File: config.mk
export PLATFORM = asap7
export DESIGN_NAME = alu_issue_sched_flat
export DESIGN_NICKNAME = d
export VERILOG_FILES = /design/src/rtl/alu_issue_sched_if.sv /design/src/rtl/alu_issue_sched.sv /design/src/flat_wrapper.sv
export SDC_FILE = /design/constraint.sdc
export NUM_CORES = 1
export LEC_CHECK = 0
export BUFFER_PORTS_ARGS = -buffer_cell BUFx4_ASAP7_75t_R
export CAP_MARGIN = 20
export CORE_AREA = 1 1 22.8 23
export CORNER = BC
export CTS_CLUSTER_SIZE = 25
export DETAILED_ROUTE_END_ITERATION = 10
export DIE_AREA = 0 0 23.8 24
export PLACE_DENSITY_LB_ADDON = 0.3
export SLEW_MARGIN = 25
export SYNTH_ARGS = -nofsm -noshare
export SYNTH_HDL_FRONTEND = slang
export SYNTH_SLANG_ARGS = --single-unit
File: constraint.sdc
# times in ps, capacitances in fF
create_clock -name clk -period 610 [get_ports clk]
set_input_delay 30.5 -clock clk [delete_from_list [all_inputs] [get_ports clk]]
set_output_delay 30.5 -clock clk [all_outputs]
set_load 2 [all_outputs]
File: src/rtl/alu_issue_sched_if.sv
// alu_issue_sched_if: issue-port, ALU-offer and flush/kill signals of the ALU issue scheduler.
// master drives requests, ALU status and flushes; slave is the scheduler.
interface alu_issue_sched_if #(
   parameter int NUM_REQ       = 4,
   parameter int ROB_ID_WIDTH  = 8,
   parameter int PAYLOAD_WIDTH = 128
);
   logic [NUM_REQ-1:0]               i_req_vld;
   logic [NUM_REQ*ROB_ID_WIDTH-1:0]  i_req_rob_id;
   logic [NUM_REQ*PAYLOAD_WIDTH-1:0] i_req_payload;
   logic [NUM_REQ-1:0]               o_req_gnt;
   logic                             o_alu_vld;
   logic                             i_alu_rdy;
   logic [ROB_ID_WIDTH-1:0]          o_alu_rob_id;
   logic [PAYLOAD_WIDTH-1:0]         o_alu_payload;
   logic                             i_alu_done;
   logic                             i_trap_flush;
   logic                             i_kill_vld;
   logic [ROB_ID_WIDTH-1:0]          i_kill_rob_id;
   logic                             o_sched_busy;
   modport master (
      output i_req_vld, i_req_rob_id, i_req_payload, i_alu_rdy, i_alu_done,
             i_trap_flush, i_kill_vld, i_kill_rob_id,
      input  o_req_gnt, o_alu_vld, o_alu_rob_id, o_alu_payload, o_sched_busy
   );
   modport slave (
      input  i_req_vld, i_req_rob_id, i_req_payload, i_alu_rdy, i_alu_done,
             i_trap_flush, i_kill_vld, i_kill_rob_id,
      output o_req_gnt, o_alu_vld, o_alu_rob_id, o_alu_payload, o_sched_busy
   );
endinterface

File: src/rtl/alu_issue_sched.sv
// alu_issue_sched: oldest-first issue of reservation-station ops into a single ALU, with kill/trap flushing.
// ALU_ISSUE_SCHED_STARVE_EN adds per-port wait counters; a port waiting 15 cycles beats age ordering.
module alu_issue_sched #(
   parameter int NUM_REQ       = 4,
   parameter int ROB_ID_WIDTH  = 8,
   parameter int PAYLOAD_WIDTH = 128
) (
   input logic clk,
   input logic rst,
   alu_issue_sched_if.slave bus
);
   localparam int W = ROB_ID_WIDTH;
   localparam int P = PAYLOAD_WIDTH;
   typedef enum logic [1:0] {EMPTY, OFFER, EXEC} state_t;
   state_t state, state_d;
   logic [W-1:0] rob_q, sel_id;
   logic [P-1:0] pay_q, sel_pay;
   logic [NUM_REQ-1:0] elig, pick, gnt;
   logic held_kill;
   // Ids wrap: the MSB flips on each pass through the ROB, so a differing MSB inverts the index order.
   function automatic logic older(input logic [W-1:0] a, input logic [W-1:0] b);
      return (a[W-1] != b[W-1]) ? (a[W-2:0] >= b[W-2:0]) : (a[W-2:0] < b[W-2:0]);
   endfunction
`ifdef ALU_ISSUE_SCHED_STARVE_EN
   logic [3:0] wait_cnt [NUM_REQ];
   always_ff @(posedge clk)
      for (int k = 0; k < NUM_REQ; k++)
         if (rst || !bus.i_req_vld[k] || gnt[k])
            wait_cnt[k] <= 4'd0;
         else if (wait_cnt[k] != 4'd15)
            wait_cnt[k] <= wait_cnt[k] + 4'd1;
`endif
   always_comb begin
      elig = '0;
      pick = '0;
      sel_id = '0;
      sel_pay = '0;
      for (int k = 0; k < NUM_REQ; k++) begin
         elig[k] = bus.i_req_vld[k] && !(bus.i_kill_vld && older(bus.i_kill_rob_id, bus.i_req_rob_id[k*W +: W]));
         // Strictly-older replacement keeps the lowest index on equal ids.
         if (elig[k] && (pick == '0 || older(bus.i_req_rob_id[k*W +: W], sel_id))) begin
            pick = '0;
            pick[k] = 1'b1;
            sel_id = bus.i_req_rob_id[k*W +: W];
            sel_pay = bus.i_req_payload[k*P +: P];
         end
      end
`ifdef ALU_ISSUE_SCHED_STARVE_EN
      for (int k = NUM_REQ - 1; k >= 0; k--)
         if (elig[k] && wait_cnt[k] == 4'd15) begin
            pick = '0;
            pick[k] = 1'b1;
            sel_id = bus.i_req_rob_id[k*W +: W];
            sel_pay = bus.i_req_payload[k*P +: P];
         end
`endif
   end
   assign gnt = (state == EMPTY && !bus.i_trap_flush && !rst) ? pick : '0;
   assign held_kill = bus.i_kill_vld && older(bus.i_kill_rob_id, rob_q);
   always_comb begin
      state_d = state;
      case (state)
         EMPTY:   state_d = (gnt != '0) ? OFFER : EMPTY;
         OFFER:   state_d = held_kill ? EMPTY : bus.i_alu_rdy ? EXEC : OFFER;
         EXEC:    state_d = (held_kill || bus.i_alu_done) ? EMPTY : EXEC;
         default: state_d = EMPTY;
      endcase
      if (bus.i_trap_flush)
         state_d = EMPTY;
   end
   always_ff @(posedge clk)
      if (rst) begin
         state <= EMPTY;
         rob_q <= '0;
         pay_q <= '0;
      end else begin
         state <= state_d;
         if (gnt != '0) begin
            rob_q <= sel_id;
            pay_q <= sel_pay;
         end
      end
   assign bus.o_req_gnt     = gnt;
   assign bus.o_alu_vld     = state == OFFER;
   assign bus.o_alu_rob_id  = rob_q;
   assign bus.o_alu_payload = pay_q;
   assign bus.o_sched_busy  = state != EMPTY;
endmodule
File: src/flat_wrapper.sv
// flat-port wrapper written by rule: the top's interface ports become plain ports
module alu_issue_sched_flat 
#(
   parameter int NUM_REQ       = 4,
   parameter int ROB_ID_WIDTH  = 8,
   parameter int PAYLOAD_WIDTH = 128
)
  (clk, rst, bus_i_req_vld, bus_i_req_rob_id, bus_i_req_payload, bus_i_alu_rdy, bus_i_alu_done, bus_i_trap_flush, bus_i_kill_vld, bus_i_kill_rob_id, bus_o_req_gnt, bus_o_alu_vld, bus_o_alu_rob_id, bus_o_alu_payload, bus_o_sched_busy);
  alu_issue_sched_if #(.NUM_REQ(NUM_REQ), .ROB_ID_WIDTH(ROB_ID_WIDTH), .PAYLOAD_WIDTH(PAYLOAD_WIDTH)) bus_i ();
  input logic clk;
  input logic rst;
  input wire logic [$bits(bus_i.i_req_vld)-1:0] bus_i_req_vld;
  input wire logic [$bits(bus_i.i_req_rob_id)-1:0] bus_i_req_rob_id;
  input wire logic [$bits(bus_i.i_req_payload)-1:0] bus_i_req_payload;
  input wire logic [$bits(bus_i.i_alu_rdy)-1:0] bus_i_alu_rdy;
  input wire logic [$bits(bus_i.i_alu_done)-1:0] bus_i_alu_done;
  input wire logic [$bits(bus_i.i_trap_flush)-1:0] bus_i_trap_flush;
  input wire logic [$bits(bus_i.i_kill_vld)-1:0] bus_i_kill_vld;
  input wire logic [$bits(bus_i.i_kill_rob_id)-1:0] bus_i_kill_rob_id;
  output wire logic [$bits(bus_i.o_req_gnt)-1:0] bus_o_req_gnt;
  output wire logic [$bits(bus_i.o_alu_vld)-1:0] bus_o_alu_vld;
  output wire logic [$bits(bus_i.o_alu_rob_id)-1:0] bus_o_alu_rob_id;
  output wire logic [$bits(bus_i.o_alu_payload)-1:0] bus_o_alu_payload;
  output wire logic [$bits(bus_i.o_sched_busy)-1:0] bus_o_sched_busy;
  assign bus_i.i_req_vld = bus_i_req_vld;
  assign bus_i.i_req_rob_id = bus_i_req_rob_id;
  assign bus_i.i_req_payload = bus_i_req_payload;
  assign bus_i.i_alu_rdy = bus_i_alu_rdy;
  assign bus_i.i_alu_done = bus_i_alu_done;
  assign bus_i.i_trap_flush = bus_i_trap_flush;
  assign bus_i.i_kill_vld = bus_i_kill_vld;
  assign bus_i.i_kill_rob_id = bus_i_kill_rob_id;
  assign bus_o_req_gnt = bus_i.o_req_gnt;
  assign bus_o_alu_vld = bus_i.o_alu_vld;
  assign bus_o_alu_rob_id = bus_i.o_alu_rob_id;
  assign bus_o_alu_payload = bus_i.o_alu_payload;
  assign bus_o_sched_busy = bus_i.o_sched_busy;
  alu_issue_sched #(.NUM_REQ(NUM_REQ), .ROB_ID_WIDTH(ROB_ID_WIDTH), .PAYLOAD_WIDTH(PAYLOAD_WIDTH)) u_core (.clk(clk), .rst(rst), .bus(bus_i));
endmodule
After elaboration in Yosys (flattened, before gate mapping)
Index checks and enable logic that the tools add are counted.

storage, ports and cells
  word-level logic and storage cells = 86
  flip-flop bits (word level) = 138

operators by class
  mux-type cells = 26
  equal/unequal tests = 10
  reductions and logical operators = 31
  magnitude comparators = 16

operators by type and width
  kind                  number
  $mux W128             4
  $ge A7 B7 Y1          8
  $lt A7 B7 Y1          8
  $mux W8               4
  $logic_and A1 B1 Y1   14
  $logic_not A4 Y1      3
  $mux W1               10
  $mux W2               4
  $mux W4               2
  $ne A1 B1 Y1          8
  $logic_not A1 Y1      6
  $pmux W2 S3           1
  $logic_or A1 B1 Y1    4
  $reduce_bool A4 Y1    1
  $mux W3               1
  $eq A2 B1 Y1 const B  1
  $eq A2 B2 Y1 const B  1
  $logic_not A2 Y1      1
  $reduce_bool A2 Y1    1
  $reduce_or A2 Y1      1

Longest topological paths before layout
Gate-level depths: netlist of run 1.

  depth in word-level cells = 25
  mapped depth = 28
  mapped depth without buffers = 21

Worst setup path before layout of run 1
Ideal clock, no wire load.

  path kind = input to output
  start = in bus_i_kill_rob_id[6]
  end = out bus_o_req_gnt[0]
  path buffers = 5
  path slack = -21.5 ps
  stages = 26
  arrival time = 601.0 ps
  data required time = 579.5 ps
  cells stage by stage = BUFx3 -> XNOR2x1 -> OA211x2 -> AND2x4 -> NAND3x2 -> AND4x1 -> XNOR2x2 -> OR5x1 -> OA21x2 -> XNOR2x1 -> OA21x2 -> BUFx4f -> AO221x1 -> AOI221x1 -> AND2x2 -> AO221x1 -> BUFx6f -> BUFx6f -> NAND3x1 -> NAND2x1 -> OR5x1 -> OR5x1 -> OAI21x1 -> BUFx2 -> OR2x2 -> AND4x1

between the ends
  cells in the longest elaborated chain, start to end = 22
  elaborated cells between the ends (all ways) = 53
  those cells by class = 14 x order compare; 3 x eq/ne; 15 x mux; 21 x reduce/logical

ends and longest elaborated chain
  item                                          line                   text
  start, declared                               flat_wrapper.sv:19     input wire logic [$bits(bus_i.i_kill_rob_id)-1:0] bus_i_kill_rob_id;
  $lt A7 B7 Y1 or $ge A7 B7 Y1 (tied branches)  alu_issue_sched.sv:22  return (a[W-1] != b[W-1]) ? (a[W-2:0] >= b[W-2:0]) : (a[W-2:0] < b[W-2:0]);
  $mux W1                                       alu_issue_sched.sv:22
  $logic_and A1 B1 Y1                           alu_issue_sched.sv:39  elig[k] = bus.i_req_vld[k] && !(bus.i_kill_vld && older(bus.i_kill_rob_id, bus.i_req_rob_id[k*W +: W]));
  $logic_not A1 Y1                              alu_issue_sched.sv:39
  $logic_and A1 B1 Y1                           alu_issue_sched.sv:39
  $mux W8                                       alu_issue_sched.sv:41  if (elig[k] && (pick == '0 || older(bus.i_req_rob_id[k*W +: W], sel_id))) begin
  $lt A7 B7 Y1 (tied with other cells)          alu_issue_sched.sv:22
  $mux W1                                       alu_issue_sched.sv:22
  (+6 left out)                                 -
  $logic_and A1 B1 Y1                           alu_issue_sched.sv:41
  $mux W8                                       alu_issue_sched.sv:41
  $lt A7 B7 Y1 (tied with other cells)          alu_issue_sched.sv:22
  $mux W1                                       alu_issue_sched.sv:22
  $logic_or A1 B1 Y1                            alu_issue_sched.sv:41
  $logic_and A1 B1 Y1                           alu_issue_sched.sv:41
  $mux W4 (*)                                   alu_issue_sched.sv:41
  $mux W4 (*)                                   alu_issue_sched.sv:58  assign gnt = (state == EMPTY && !bus.i_trap_flush && !rst) ? pick : '0;
  end, declared                                 flat_wrapper.sv:20     output wire logic [$bits(bus_i.o_req_gnt)-1:0] bus_o_req_gnt;

Mark *: on every way between the ends. The rest lies on a longest branch, timed or not.

Worst setup path in the final report of run 1
  start = in bus_i_req_rob_id[5]
  end = out bus_o_req_gnt[1]

between the ends
  cells in the longest elaborated chain, start to end = 22
  elaborated cells between the ends (all ways) = 35
  those cells by class = 8 x order compare; 3 x eq/ne; 12 x mux; 12 x reduce/logical

ends and longest elaborated chain
  item                                          line                   text
  start, declared                               flat_wrapper.sv:13     input wire logic [$bits(bus_i.i_req_rob_id)-1:0] bus_i_req_rob_id;
  $lt A7 B7 Y1 or $ge A7 B7 Y1 (tied branches)  alu_issue_sched.sv:22
  $mux W1                                       alu_issue_sched.sv:22
  $logic_and A1 B1 Y1                           alu_issue_sched.sv:39
  $logic_not A1 Y1                              alu_issue_sched.sv:39
  $logic_and A1 B1 Y1                           alu_issue_sched.sv:39
  $mux W8                                       alu_issue_sched.sv:41
  $lt A7 B7 Y1 (tied with other cells)          alu_issue_sched.sv:22
  $mux W1                                       alu_issue_sched.sv:22
  (+6 left out)                                 -
  $logic_and A1 B1 Y1                           alu_issue_sched.sv:41
  $mux W8                                       alu_issue_sched.sv:41
  $lt A7 B7 Y1 (tied with other cells)          alu_issue_sched.sv:22
  $mux W1                                       alu_issue_sched.sv:22
  $logic_or A1 B1 Y1                            alu_issue_sched.sv:41
  $logic_and A1 B1 Y1                           alu_issue_sched.sv:41
  $mux W4 (*)                                   alu_issue_sched.sv:41
  $mux W4 (*)                                   alu_issue_sched.sv:58

Marked as above.

==> flow_metrics.tcl, run 1 <==
set metrics [dict create \
    m4_length_mm 1.24 \
    yosys_warnings 1 \
    status "finished, violations left" \
    hpwl_mm 6.10 \
    syn-cell-area_um2 199 \
    tightestPinTransition_ps 247 \
    fin_crit_ps 616 \
    fp.dieH_um 24 \
    worstSkewPairLatency_ps 61 \
    cpMostUsedCell "BUFx3" \
    wl_mm 7.70 \
    hold_class "in -> reg" \
    finalHoldViolations 0 \
    die-area_um2 571 \
    crit_required_ps 580 \
    die_w_um 23.8 \
    clkSinkCount 138 \
    r2r_cells 6 \
    syn_inst 1853 \
    syn_to_final_growth_pct 44.6 \
    drt-m2-wl_mm 2.44 \
    p_total_mw 1.91 \
    ys_ff_latch 138 \
    io_pins 704 \
    track_usage_pct 15.6 \
    holdPathEnd "u_core.bus.o_alu_payload[10]" \
    fin_setup_tns_ps -10.8 \
    cts_max_level 4 \
    ir_drop_mv 4.65 \
    rows 81 \
    routed.top_layer "M5" \
    drt_iter0_drc 435 \
    fin_crit_sh_pct 101 \
    slowest_stage "OR5x1" \
    rsz0062_at_grt "true" \
    most-common-layout-cells "BUFx4 (687), AO21x1 (282), OR2x2 (263)" \
    wl_per_cell_um 2.82 \
    finalSetupViolations 4 \
    via_count 21200 \
    synth_top_area_share_pct 20.2 \
    r2r-end "u_core.bus.o_alu_payload[109]" \
    cp-start-kind "primary input" \
    synthFlopType "DFFHQNx1" \
    cts_tree "built" \
    final_common_cell "BUFx4" \
    grt_max_degree 110 \
    clk_path_buf_depth 2 \
    p_leak_nw 208 \
    critPathKind "in -> out" \
    setup_ws_ps -6.05 \
    critPathMaxFanout 7 \
    finalNetCount 3120 \
    placed_area_um2 276 \
    arrival_ps 586 \
    port_buffers 703 \
    whs_path_depth 3 \
    violations "negative setup slack" \
    grt_remaining_overflow 0 \
    async_reset_ff_share_pct 0 \
    drc_errors 0 \
    powerDensity_nw_per_um2 6620 \
    fin_area_um2 288 \
    synth.largest_area_cell "DFFHQNx1" \
    core_um2 476 \
    drt-pass1-iter-count 4 \
    n_antenna_cell 0 \
    whs_ps 8.07 \
    r2r_slack_ps 269 \
    grt_pass1_wl_mm 11.2 \
    root_buffer "BUFx8" \
    clk_pin_slew_ps 11 \
    seq_area_frac_synth_pct 20.2 \
    gp_congestion 0.609 \
    cap_violations 0 \
    synth_cell_types 45 \
    slew_violations 0 \
    final_layout_size_suffix_gt1_share_pct 56.1 \
    detail-route-antenna-nets 0 \
    start_util_pct 41.9 \
    cts_buffers 17 \
    cp-end-kind "primary output" \
    via_per_inst 7.75 \
    relSlewSlack_pct 22.7 \
    fin_skew_ps 4.23 \
    yosys-top-cells-area "DFFHQNx1 (20%), AO21x1 (13%), OR2x2 (12%)" \
    clock.fmax_mhz 1620 \
    m3_length_mm 3.43 \
    hp-start "bus_i_req_payload[394]" \
    critPathMaxStageDelay_ps 34 \
    timing.rr.start "u_core.state[0]" \
    synth_area_per_cell_um2 0.108 \
    grt_pass1_vias 19600 \
    syn_nets 2415 \
]
-- synthesized netlist by cell type (12+ instances only) --
cell type / count
OR3x1: 22
OA21x2: 14
AOI21x1: 140
NAND2x1: 30
AND4x1: 12
OR4x1: 142
MAJx2: 18
BUFx2: 154
XNOR2x2: 16
INVx1: 173
BUFx3: 24
AND3x1: 145
AND2x2: 26
DFFHQNx1: 138
OA211x2: 147
AO21x1: 286
OR2x2: 264
-- cell families (layout without fill, tap and decap cells) --
kind of cell / after synthesis / after routing / synth area share [%]
xor+xnor: 26 / 26 / 2.13
buf+inv: 362 / 1079 / 11.2
compound gates: 640 / 640 / 34.3
flops: 138 / 138 / 20.2
fa+ha+maj: 18 / 18 / 1.18
simple gates: 669 / 669 / 31.0
-- area by class of cell --
type	instances	area, um^2
multi-input cells	1353	138
inverters	173	7.70
fillers	2522	188
clock buffers	23	6.36
flip-flops and latches	138	40.2
clock inverters	8	0.700
repair buffers	875	90.7
well taps	162	4.72
-- state kept, by name, indices dropped and copies added (netlist names) --
signal / flops
u_core.bus.o_alu_rob_id: 8
u_core.state: 2
u_core.bus.o_alu_payload: 128
-- metal layers --
| layer | GRT usage, % | up-vias |
|---|---|---|
| M7 | 0 | - |
| M6 | 0 | 0 |
| M5 | 7.07 | 0 |
| M4 | 7.88 | 447 |
| M3 | 29.3 | 1864 |
| M2 | 32.4 | 10900 |
| M1 | - | 7979 |
-- stage by stage --
stage / util, % / std cells / worst slack, ps
floorplan: - / 1853 / -7.71
detailed placement: 57.9 / 2670 / -34.3
global placement: 57.9 / 2670 / -29.1
CTS: 60.0 / 2721 / -10.3
finish: 60.6 / 2732 / -6.05
global route: 60.6 / 2732 / -19.6
-- critical path: cells and delay by family --
kind	cells	cell delay (ps)
compound gates	9	168
xor+xnor	2	44
fa+ha+maj	1	19
buf+inv	9	141
simple gates	9	176
-- timing repair --
| action | in CTS | in global routing |
|---|---|---|
| gates cloned | 0 | 1 |
| hold endpoints to repair | 1 | 0 |
| gates resized for setup | 44 | 12 |
| setup buffers | 19 | 6 |
| pin swaps | 35 | 26 |
| setup endpoints to repair | 4 | 12 |
| hold buffers | 1 | 0 |
-- worst max-delay path by stage --
stage	cells after the start	startpoint	end	slack, ps
finish	30	bus_i_req_rob_id[5]	bus_o_req_gnt[1]	-6
global route	26	bus_i_req_rob_id[5]	bus_o_req_gnt[1]	-20
CTS	26	bus_i_req_rob_id[5]	bus_o_req_gnt[1]	-10
detailed placement	26	bus_i_req_rob_id[5]	u_core.bus.o_alu_rob_id[6]	-34
global placement	25	bus_i_req_rob_id[5]	u_core.bus.o_alu_payload[104]	-29
floorplan	24	bus_i_kill_rob_id[6]	bus_o_req_gnt[0]	-8
-- where the power goes --
| group | switching, mW | internal [mW] | leakage [nW] | total (mW) |
|---|---|---|---|---|
| logic | 0.444 | 0.562 | 179 | 1.01 |
| clock network | 0.174 | 0.303 | 6.84 | 0.476 |
| registers | 0.0290 | 0.397 | 22.5 | 0.426 |
No activity file was read; power rests on OpenSTA's default activity.
==> inputs of run 2 (changes only) <==
==> constraint.sdc (replaced) <==
# times in ps, capacitances in fF
create_clock -name clk -period 610 [get_ports clk]
set_input_delay 61 -clock clk [delete_from_list [all_inputs] [get_ports clk]]
set_output_delay 61 -clock clk [all_outputs]
set_load 2 [all_outputs]
==> run 2 against run 1 <==
  * The run still ends with negative setup slack unresolved
  * Utilization increased by 2.0 points
  * Clock skew is 0.79 ps higher
  * Via count is 2.9% higher
  * Sequential power is essentially flat
  * Critical endpoint unchanged
==> flow_metrics.tcl, run 2 (synthesis gave the netlist of run 1 again) <==
set metrics [dict create \
    via_per_inst 7.82 \
    rsz0062_at_grt "true" \
    drt-m2-wl_mm 2.58 \
    most-common-layout-cells "BUFx4 (691), AO21x1 (281), OR2x2 (263)" \
    via_count 21800 \
    grt_pass1_wl_mm 11.3 \
    largest_reg_flops 128 \
    gp_congestion 0.627 \
    finalSetupViolations 133 \
    cp-end-kind "primary output" \
    cp-start-kind "primary input" \
    io_pins 704 \
    finalHoldViolations 0 \
    setup_ws_ps -75.6 \
    hpwl_mm 6.16 \
    clk_path_buf_depth 2 \
    ir_drop_mv 3.45 \
    grt_remaining_overflow 0 \
    crit_required_ps 549 \
    cts_hold_buf 0 \
    grt_max_degree 83 \
    m3_length_mm 3.62 \
    cts_max_level 4 \
    arrival_ps 625 \
    n_antenna_cell 0 \
    die_w_um 23.8 \
    relSlewSlack_pct 24.9 \
    critPathMaxFanout 5 \
    clkSinkCount 138 \
    core_um2 476 \
    fin_skew_ps 5.01 \
    powerDensity_nw_per_um2 6880 \
    fin_setup_tns_ps -3919 \
    fin_crit_ps 686 \
    clk_pin_slew_ps 11 \
    m4_length_mm 1.25 \
    routed.top_layer "M6" \
    fin_crit_sh_pct 112 \
    finalNetCount 3174 \
    cts_tree "built" \
    drc_errors 0 \
    final_common_cell "BUFx4" \
    root_buffer "BUFx8" \
    tightestPinTransition_ps 240 \
    grt_pass1_vias 19800 \
    final_layout_size_suffix_gt1_share_pct 56.9 \
    status "finished, violations left" \
    drt_iter0_drc 436 \
    die-area_um2 571 \
    track_usage_pct 15.7 \
    start_util_pct 41.9 \
    wl_mm 8.01 \
    violations "negative setup slack" \
    critPathKind "in -> out" \
    slew_violations 0 \
    cap_violations 0 \
    whs_ps 24.6 \
    p_leak_nw 218 \
    hold_class "in -> reg" \
    wl_per_cell_um 2.87 \
    worstSkewPairLatency_ps 62 \
    drt-pass1-iter-count 4 \
    fp.dieH_um 24 \
    port_buffers 703 \
    clock.fmax_mhz 1460 \
    cts_buffers 17 \
    detail-route-antenna-nets 0 \
    p_total_mw 2.05 \
    rows 81 \
    final_core_util_pct 62.6 \
    syn_to_final_growth_pct 49.4 \
]
-- run 2: changes by cell type in the layout (fill, tap and decap cells not counted), sizes merged --
cell,before,now
BUF,898,952
AO221,8,9
-- run 2: power breakdown --
group	switching [mW]	internal (mW)	leakage (nW)	total (mW)
clock	0.175	0.304	6.84	0.479
sequential	0.0290	0.397	22.5	0.426
combinational	0.477	0.669	188	1.15
total	0.681	1.37	218	2.05
-- run 2: per-stage QoR --
| stage | setup WS [ps] | instance area (um^2) | std cells |
|---|---|---|---|
| final | -75.6 | 298 | 2787 |
| after global routing | -84.3 | 298 | 2787 |
| after CTS | -67.3 | 287 | 2736 |
| after detailed placement | -85.6 | 277 | 2695 |
| after global placement | -78.4 | 277 | 2695 |
| after floorplan | -68.7 | 200 | 1853 |
-- run 2: metal layers --
metal  global-route usage (%)  vias up
M1                          -     8092
M2                       33.4    11300
M3                       30.2     1942
M4                       7.11      449
M5                       6.69        4
M6                          0        0
M7                          0        -
-- run 2: layout make-up --
| class | count | area [um^2] |
|---|---|---|
| fill | 2573 | 178 |
| multi-input combinational | 1354 | 138 |
| timing repair buffer | 928 | 100 |
| sequential | 138 | 40.2 |
| inverter | 173 | 7.71 |
| clock buffer | 24 | 6.39 |
| tap | 162 | 4.72 |
| clock inverter | 8 | 0.700 |
-- run 2: what timing repair did --
| item | in CTS | in global routing |
|---|---|---|
| setup endpoints to repair | 137 | 140 |
| resized for setup | 48 | 123 |
| pin swaps | 32 | 61 |
| gates cloned | 1 | 28 |
| endpoints found under the hold margin | 0 | 0 |
| setup buffers | 8 | 26 |
-- run 2: worst paths after layout --
check,start,end,slack [ps],cells past startpoint
worst max register to register,u_core.state[0],u_core.bus.o_alu_payload[118],287,6
worst max-delay path,bus_i_kill_rob_id[2],bus_o_req_gnt[1],-76,27
worst min register to register,u_core.state[0],u_core.state[0],59,2
worst min-delay path,bus_i_alu_rdy,u_core.state[0],25,3
-- run 2: critical path, stage by stage --
cell      delay [ps]
BUFx4             18
INVx1             10
NAND2x1            7
AO221x2           27
BUFx6f            15
NAND3x2           15
BUFx6f            15
AND4x2            33
XNOR2x1            9
OR5x1             41
OA21x2            25
XNOR2x1           21
BUFx3             17
OAI21x1           10
AO21x1            16
AOI221x1          25
NAND3x1           28
BUFx3             19
AOI221x1          24
AO21x1            22
OA211x2           28
OR5x1             30
OR5x1             31
OAI21x1           10
OR2x2             22
AND4x1            25
BUFx4f            15
